===== src/rtl/irq_requester.sv =====
// irq_requester: synchronised, edge-detected interrupt lines arbitrated by
// fixed priority into an active-low request with REQ/SVC handshake tracking.
module irq_requester #(
  parameter int NUM_IRQ     = 4,
  parameter int ID_W        = 2,
  parameter int SYNC_STAGES = 2
) (
  input  logic               clk,
  input  logic               nrst,
  input  logic [NUM_IRQ-1:0] irq_in,
  input  logic [NUM_IRQ-1:0] irq_mask,
  input  logic               ISR_en,
  input  logic               sel_ISR,
  input  logic               ret_ISR,
  output logic               interrupt_signal,
  output logic [ID_W-1:0]    irq_id,
  output logic [NUM_IRQ-1:0] irq_pending,
  output logic               irq_active
);

  localparam int WU_MAX = SYNC_STAGES + 1;
  localparam int WU_W   = $clog2(SYNC_STAGES + 2);

  typedef enum logic [1:0] {
    IDLE,
    REQ,
    SVC
  } state_t;

  state_t state;
  state_t state_nxt;

  logic [NUM_IRQ-1:0] sync_q [SYNC_STAGES];
  logic [NUM_IRQ-1:0] sync_d;
  logic [WU_W-1:0]    wu_cnt;
  logic               wu_done;
  logic [NUM_IRQ-1:0] rise;
  logic [NUM_IRQ-1:0] clr;
  logic [NUM_IRQ-1:0] req_vec;
  logic [ID_W-1:0]    id_nxt;
  logic [ID_W-1:0]    win_id;
  logic               win_any;

  always_ff @(posedge clk or negedge nrst) begin
    if (!nrst) begin
      for (int s = 0; s < SYNC_STAGES; s++) begin
        sync_q[s] <= '0;
      end
      sync_d <= '0;
      wu_cnt <= '0;
    end else begin
      sync_q[0] <= irq_in;
      for (int s = 1; s < SYNC_STAGES; s++) begin
        sync_q[s] <= sync_q[s-1];
      end
      sync_d <= sync_q[SYNC_STAGES-1];
      if (!wu_done) begin
        wu_cnt <= wu_cnt + 1'b1;
      end
    end
  end

  // Edges are ignored until the chain has refilled after reset, so a
  // line that was already high never looks like a fresh rise.
  assign wu_done = (wu_cnt == WU_W'(WU_MAX));
  assign rise    = sync_q[SYNC_STAGES-1] & ~sync_d
                 & {NUM_IRQ{wu_done}};

  assign req_vec = irq_pending & irq_mask;

  always_comb begin
    win_any = |req_vec;
    win_id  = '0;
    for (int i = NUM_IRQ - 1; i >= 0; i--) begin
      if (req_vec[i]) begin
        win_id = ID_W'(i);
      end
    end
  end

  always_ff @(posedge clk or negedge nrst) begin
    if (!nrst) begin
      state  <= IDLE;
      irq_id <= '0;
    end else begin
      state  <= state_nxt;
      irq_id <= id_nxt;
    end
  end

  always_comb begin
    state_nxt = state;
    id_nxt    = irq_id;
    clr       = '0;
    unique case (state)
      IDLE: begin
        if (win_any && ISR_en) begin
          state_nxt = REQ;
          id_nxt    = win_id;
        end
      end
      REQ: begin
        if (sel_ISR) begin
          state_nxt = SVC;
          clr       = NUM_IRQ'(1) << irq_id;
        end
      end
      SVC: begin
        if (ret_ISR) begin
          state_nxt = IDLE;
        end
      end
      default: state_nxt = IDLE;
    endcase
  end

  // A set in the same cycle as the clear wins, keeping the new edge.
  always_ff @(posedge clk or negedge nrst) begin
    if (!nrst) begin
      irq_pending <= '0;
    end else begin
      irq_pending <= (irq_pending & ~clr) | rise;
    end
  end

  assign interrupt_signal = (state != REQ);
  assign irq_active       = (state != IDLE);

endmodule

===== config.mk =====
export PLATFORM = asap7
export DESIGN_NAME = irq_requester
export DESIGN_NICKNAME = d
export VERILOG_FILES = /design/src/rtl/irq_requester.sv
export SDC_FILE = /design/constraint.sdc
export NUM_CORES = 1
export LEC_CHECK = 0
export BUFFER_PORTS_ARGS = -buffer_cell BUFx2_ASAP7_75t_R
export CORE_UTILIZATION = 48
export CORNER = WC
export CTS_CLUSTER_SIZE = 10
export DETAILED_ROUTE_END_ITERATION = 16
export GPL_TIMING_DRIVEN = 0
export PLACE_DENSITY = 0.78
export SYNTH_ARGS = -nofsm -noshare
export SYNTH_HDL_FRONTEND = slang
export SYNTH_SLANG_ARGS = --single-unit

===== constraint.sdc =====
# times in ps, capacitances in fF
create_clock -name clk -period 330 [get_ports clk]
set_clock_uncertainty 5 [all_clocks]
set_input_delay 33 -clock clk [delete_from_list [all_inputs] [get_ports clk]]
set_output_delay 33 -clock clk [all_outputs]
set_load 2 [all_outputs]

* Word level (Yosys, flattened, before mapping)
Index checks and enable logic that the tools add are counted.
** Storage, ports and cells
- Flip-flop bits (word level) :: 22
- Input bits :: 13
** Cells by class
- Bitwise logic cells :: 7
- Add/sub/neg operators :: 1
- Reduce and logical (&&, ||, !) cells :: 6
- Shifts and indexed selects :: 1
- Eq/ne operators :: 7
- Mux-type cells :: 10
** Operators with widths (count)
- 4-bit AND :: 4
- 2-bit two-way mux :: 7
- 4-bit two-way mux :: 2
- 4-bit inverter :: 2
- 2-bit != test (second input constant) :: 3
- 2-bit one-hot mux with 3 select lines :: 1
- 2-bit == test (second input constant) :: 2
- 4-bit bitwise OR :: 1
- 4-bit OR reduction :: 1
- 1-bit by 2-bit << shifter with 4-bit output (first input constant) :: 1
- 3-bit AND reduction :: 1
- 2-bit by 1-bit adder with 2-bit output (second input constant) :: 1
- 2-bit by 1-bit == test with 1-bit output (second input constant) :: 1
- 2-bit logical NOT :: 1
- 2-bit by 1-bit != test with 1-bit output (second input constant) :: 1
- 2-bit AND reduction :: 1
- 2-bit nonzero test :: 1
- 1-bit logical AND :: 1

* Logic depth before layout (Yosys ltp)
Gate-level depths: netlist of run 1.
- Word-level depth :: 6
- Depth in mapped cells :: 6

* Worst setup path before layout of run 1
No wires, ideal clock.
- Path kind :: register -> register
- Start :: register state[0]
- End :: register irq_pending[3]
- Arrival time :: 303.2 ps
- Slack :: 10.9 ps
- Setup time :: 10.9 ps
- Stages on the path, launching flop included :: 7
- Cell sequence :: DFFASRHQNx1 -> INVx2 -> AND3x2 -> INVx2 -> OR3x1 -> AO32x1 -> BUFx3
** Between the ends
- Longest elaborated chain between the ends :: 5
** RTL lines
- start, declared :: RTL line 30 : state_t state;
- start signal, assigned :: RTL line 86 : state <= state_nxt;
- 2-bit by 1-bit == test with 1-bit output :: RTL line 95 : unique case (state)
- 4-bit two-way mux :: RTL line 95
- 4-bit inverter :: RTL line 122 : irq_pending <= (irq_pending & ~clr) | rise;
- 4-bit AND :: RTL line 122
- 4-bit bitwise OR :: RTL line 122
- end signal, assigned :: RTL line 122
- end, declared :: RTL line 17 : output logic [NUM_IRQ-1:0] irq_pending,
Every way passes these cells.
A chain may end at the register's enable or synchronous reset.

* Worst setup path in the final report of run 1
- Start :: register state[1]
- End :: register irq_pending[2]
Same word-level chain as after synthesis.

==> impl_metrics.ini, run 1 <==
[clock_tree]
clkTransAtPathRegs_ps = 54
clock_latency_ps = 69
cts-root-buf = BUFx2
cts_num_sinks = 22
clock_path_buffers = 2
cts_buffers = 3
h-tree-depth = 1
tritoncts = built

[synthesis]
yosysTopAreaCellShare = 0.6613
synth_area_sq_um = 12.61
ys_ff_latch = 22
synth_top_area_cell = DFFASRHQNx1
yosysSeqAreaShare = 0.6613
ys.flop_type = DFFASRHQNx1
ys_warn_count = 1
synth_cell_type_count = 17
yosys-top-cells-area = DFFASRHQNx1 (66%), AO32x1 (4.6%), INVx1 (3.8%)
synth_area_per_cell_sq_um = 0.1704
async_flop_share = 1.000
syn_inst = 74

[routing]
via_per_inst = 4.776
routedWlPerCell_microns = 1.167
wl_m2_microns = 73
ant_nets = 0
drt_iter0_markers = 6
wl_m3_microns = 104
firstDrtPassIters = 2
wl_m4_microns = 21
highest-signal-layer = M5
vias = 831
wl_microns = 203
drcViolationCount = 0

[placed_design]
portBuffers = 20
dp_hpwl_microns = 150.2
globalplace.congestion = 0.4691
placed_cell_area_sq_um = 16.04

[floorplan]
initial_core_util = 0.5112
dieArea_sq_um = 50.77
core_sq_um = 24.67
die_width_microns = 7.125
rows = 18
ios = 21
die_height_microns = 7.125

[setup_path]
critPathMaxFanout = 5
cp-end-kind = flip-flop
critPathLaunchType = flip-flop
cp.required_ps = 369
cp.arrival_ps = 364
critPathKind = flip-flop to flip-flop

[power]
power_uw = 184.6
p_int_uw = 120.6
p_comb_frac = 0.390
pwr-share-clk = 0.178
p_switching_uw = 63.80
swShare = 0.3457
p_per_area_nw_per_um2 = 10280
power_leakage_nw = 153.8
p_seq_frac = 0.432
ir_worst_vdd_mv = 5.114

[grt]
grt_pass1_wl_microns = 329
grt_pass1_vias = 795
grt_overflow_total = 0
grt_max_degree = 23
grt_usage = 0.05181

[cells_and_area]
fin_area_sq_um = 17.95
drive_above_1_share = 0.4203
final_common_cell = BUFx2
area_delta_synth_final_pct = 42.31
diodes = 0
layout.nets = 152
final_cell_mix = BUFx2 (41), DFFASRHQNx1 (22), TIEHIx1 (22)
final_core_util = 0.7275
nFillCells = 126

[timing]
worst_pin_slew_ps = 141.1
fin_setup_tns_ps = 0
period_share = 0.9843
slew_violations = 0
clock.fmax_ghz = 3.079
setup_violations = 0
timing.hold.ws_ps = 9.474
rsz0062_at_grt = yes
hold_viol = 0
fin_crit_ps = 324.8
maxSlewHeadroom = 0.5591

[status]
run_status = finished, final reports clean

[flow_run]
maxCapViolCount = 0

[worst_hold_path]
hold_path_class = input pin to flip-flop
==> synthesized netlist by cell type, types with 2 or more instances <==
cell type    instances
AOI21x1              2
NOR2x1               4
DFFASRHQNx1         22
INVx6                2
OR3x1                4
OA21x2               2
AO22x1               2
NAND2x1              5
AO32x1               5
BUFx3                4
AO21x1               2
INVx1               11
INVx2                5
==> metrics by stage <==
step | cells | worst slack, ps
after global placement | 151 | 1.580
after global routing | 174 | -0.4740
after floorplan | 95 | 10.91
after detailed placement | 151 | -7.191
final | 174 | 5.169
after CTS | 172 | 2.841
==> metal layers <==
layer | vias up | track usage
M1 | 335 | -
M2 | 446 | 0.09877
M3 | 41 | 0.1119
M4 | 9 | 0.02421
M5 | 0 | 0.01706
M6 | 0 | 0
M7 | - | 0
==> worst max-delay path: stages, from the launching register on <==
cell and delay, ps:
DFFASRHQNx1 133, AND3x4 64, INVx3 15, OR3x1 24, AO32x1 35, BUFx3 25
==> power groups by stage <==
stage          Combinational [mW]  Sequential (mW)  Clock, mW
2_1_floorplan              0.0456           0.0809          0
3_3_place_gp               0.0621           0.0816          0
3_5_place_dp               0.0633           0.0823          0
4_1_cts                    0.0688           0.0795     0.0334
5_1_grt                    0.0755           0.0805     0.0348
6_report                   0.0720           0.0797     0.0328
==> final timing paths <==
check | from | endpoint | slack, ps | cells past startpoint
worst max register to register | state[1] | irq_pending[2] | 5 | 5
worst min register to register | sync_q[6] | sync_q[2] | 62 | 1
worst max-delay path | state[1] | irq_pending[2] | 5 | 5
min in group asynchronous | nrst | irq_pending[3] | 16 | 3
worst min-delay path | ret_ISR | state[1] | 9 | 4
max in group asynchronous | nrst | sync_d[1] | 265 | 3
==> logic make-up (layout without fill, tap and decap cells) <==
group	count (synthesis)	after routing	share of synthesized area
buf+inv	22	65	0.1075
compound gates	13	13	0.1156
other cells	1	22	0.003468
flops	22	22	0.6613
simple gates	16	16	0.1121
==> registers in the layout, summed over array words and instances, names as in the netlist <==
register / flops
sync_d: 4
state: 2
wu_cnt: 2
irq_pending: 4
irq_id: 2
sync_q: 8
==> area by class of cell <==
cell class | count | area [sq um] | area share
tie | 22 | 0.9623 | 0.05361
buffer | 3 | 0.2624 | 0.01462
multi-input combinational | 29 | 2.974 | 0.1657
timing repair buffer | 40 | 2.945 | 0.1641
sequential | 22 | 8.340 | 0.4647
inverter | 18 | 1.021 | 0.05686
tap | 36 | 1.050 | 0.05849
clock buffer | 4 | 0.3937 | 0.02193
==> repair_timing <==
action                                 CTS  global route
setup endpoints to repair                4             5
pin swaps                                0             7
endpoints found under the hold margin   29             2
setup buffers                            1             1
hold buffers                            16             2
gates resized for setup                  0             4
(Power assumes the default switching activity.)
==> inputs of run 2 (changes only) <==
Settings changed: CORE_UTILIZATION 48 to 50.
Clock period 330 ps to 360 ps, I/O delays scaled along.
==> run 2 against run 1 <==
Against the previous run:
- non-clock buffer count fell by 5
- largest power group unchanged
- sequential share of layout area rose by 1.8 points
- largest cell class unchanged
- critical path type unchanged
- critical path depth increased by 1
- die area down 2.9%
==> impl_metrics.ini, run 2 (synthesis results as in run 1) <==
[status]
run_status = finished, final reports clean

[setup_path]
crit_top_cell = INVx2
cp.arrival_ps = 405
r2r_end = irq_pending[1]
crit_path_max_incr_delay_ps = 124
r2r_cells = 6
critPathKind = flip-flop to flip-flop
cp.required_ps = 422
rrSetupSlack_ps = 17
cp_top_family = flip-flops
critPathLaunchType = flip-flop
crit_path_top_delay_cell = DFFASRHQNx1
critPathMaxFanout = 4
cp-end-kind = flip-flop
reg2reg_from = state[0]
cp_cell_sequence = INVx2, AND3x2, INVx2, OR3x1, AO32x1, BUFx3
path_buf_inv = 3

[power]
p_seq_frac = 0.474
ir_worst_vdd_mv = 3.736
p_comb_frac = 0.385
p_int_uw = 99.58
power_leakage_nw = 143.9
p_per_area_nw_per_um2 = 8989
pwr-share-clk = 0.141
swShare = 0.3579
p_switching_uw = 55.58

[cells_and_area]
final_cell_mix = BUFx2 (37), DFFASRHQNx1 (22), TIEHIx1 (22)
top_register = sync_q
area_delta_synth_final_pct = 36.99
layout.nets = 147
drive_above_1_share = 0.3939
largest_reg_flops = 8
fin_area_sq_um = 17.28
final_common_cell = BUFx2
largestRegisters = sync_q: 8 flops, irq_pending: 4 flops, sync_d: 4 flops
diodes = 0
final_cells = 168

[routing]
via_per_inst = 4.988
drcViolationCount = 0
routedWlPerCell_microns = 1.161
wl_m4_microns = 18
wl_m2_microns = 69
drt_iter0_markers = 10
ant_nets = 0
firstDrtPassIters = 2
vias = 838
wl_m3_microns = 99
wl_microns = 195

[floorplan]
die_height_microns = 7.022
dieArea_sq_um = 49.31
die_width_microns = 7.022
initial_core_util = 0.5224
rows = 18
ios = 21
core_sq_um = 24.14

[clock_tree]
h-tree-depth = 1
cts_buffers = 3
tritoncts = built
cts-root-buf = BUFx2
clkTransAtPathRegs_ps = 52
clock_latency_ps = 68
clock_path_buffers = 2
cts_num_sinks = 22

[timing]
period_share = 0.9516
hold_viol = 0
fin_crit_ps = 342.6
timing.hold.ws_ps = 5.855
setup_violations = 0
clock.fmax_ghz = 2.919
rsz0062_at_grt = no
fin_setup_tns_ps = 0
slew_violations = 0
worst_pin_slew_ps = 144.7
maxSlewHeadroom = 0.5478

[worst_hold_path]
hold_path_class = input pin to flip-flop
min_to = sync_q[4]
hold_start = irq_in[0]
min_path_cells = 3

[placed_design]
dpl.cell_count = 151
portBuffers = 20
placed_cell_area_sq_um = 16.04
globalplace.congestion = 0.4697
dp_hpwl_microns = 149.2

[grt]
grt_max_degree = 23
grt_usage = 0.05371
grt_pass1_wl_microns = 335
grt_pass1_vias = 825
grt_overflow_total = 0

[flow_run]
maxCapViolCount = 0
## run 2: cell types whose count changed in the layout (fill, tap and decap cells not counted)
cell and delta:
AND3x2 +1, BUFx3 -1, INVx2 +1, BUFx8 -1, AND3x4 -1, BUFx2 -4
INVx3 -1
## run 2: routing by layer
metal	track usage	vias up	part of all wire
M1	-	324	-
M7	0	-	0
M4	0.02359	10	0.092
M5	0.02670	0	0.041
M2	0.1058	461	0.35
M3	0.1092	43	0.51
M6	0	0	0
## run 2: worst register-to-register path: stages (launching register included)
cell and delay, ps:
DFFASRHQNx1 124, INVx2 25, AND3x2 48, INVx2 18
OR3x1 47, AO32x1 46, BUFx3 27
## run 2: what timing repair did
item                                   in CTS  in global routing
hold buffers                               12                  2
setup buffers                               0                  0
gates resized for setup                     0                  0
endpoints found under the hold margin      28                  2
## run 2: cell type report
class	count	area, sq um
fillers	132	6.867
inverters	18	1.006
well taps	36	1.050
tie cells	22	0.9623
clock buffers	3	0.2187
flip-flops and latches	22	8.340
plain buffers	4	0.3499
repair buffers	34	2.479
multi-input cells	29	2.872
## run 2: worst max path at each step
stage                           to     start  slack (ps)  depth (start not counted)
finish              irq_pending[1]  state[0]          17                          6
global route        irq_pending[1]  state[0]           7                          6
CTS                 irq_pending[1]  state[0]          19                          6
detailed placement  irq_pending[2]  state[0]          27                          6
global placement    irq_pending[1]  state[0]          32                          6
floorplan           irq_pending[3]  state[0]          41                          6
## run 2: stage by stage
stage,power (mW),setup WS (ps),utilization
after floorplan,0.1160,40.91,-
after global placement,0.1317,31.65,0.6643
after detailed placement,0.1330,27.40,0.6643
after CTS,0.1557,19.22,0.7095
after global routing,0.1617,6.642,0.7156
final,0.1553,17.41,0.7156
## run 2: power groups by stage
stage | clock [mW] | combinational [mW] | sequential, mW
floorplan | 0 | 0.0418 | 0.0741
global placement | 0 | 0.0569 | 0.0748
detailed placement | 0 | 0.0577 | 0.0753
CTS | 0.0225 | 0.0595 | 0.0736
global route | 0.0244 | 0.0630 | 0.0743
finish | 0.0219 | 0.0597 | 0.0737
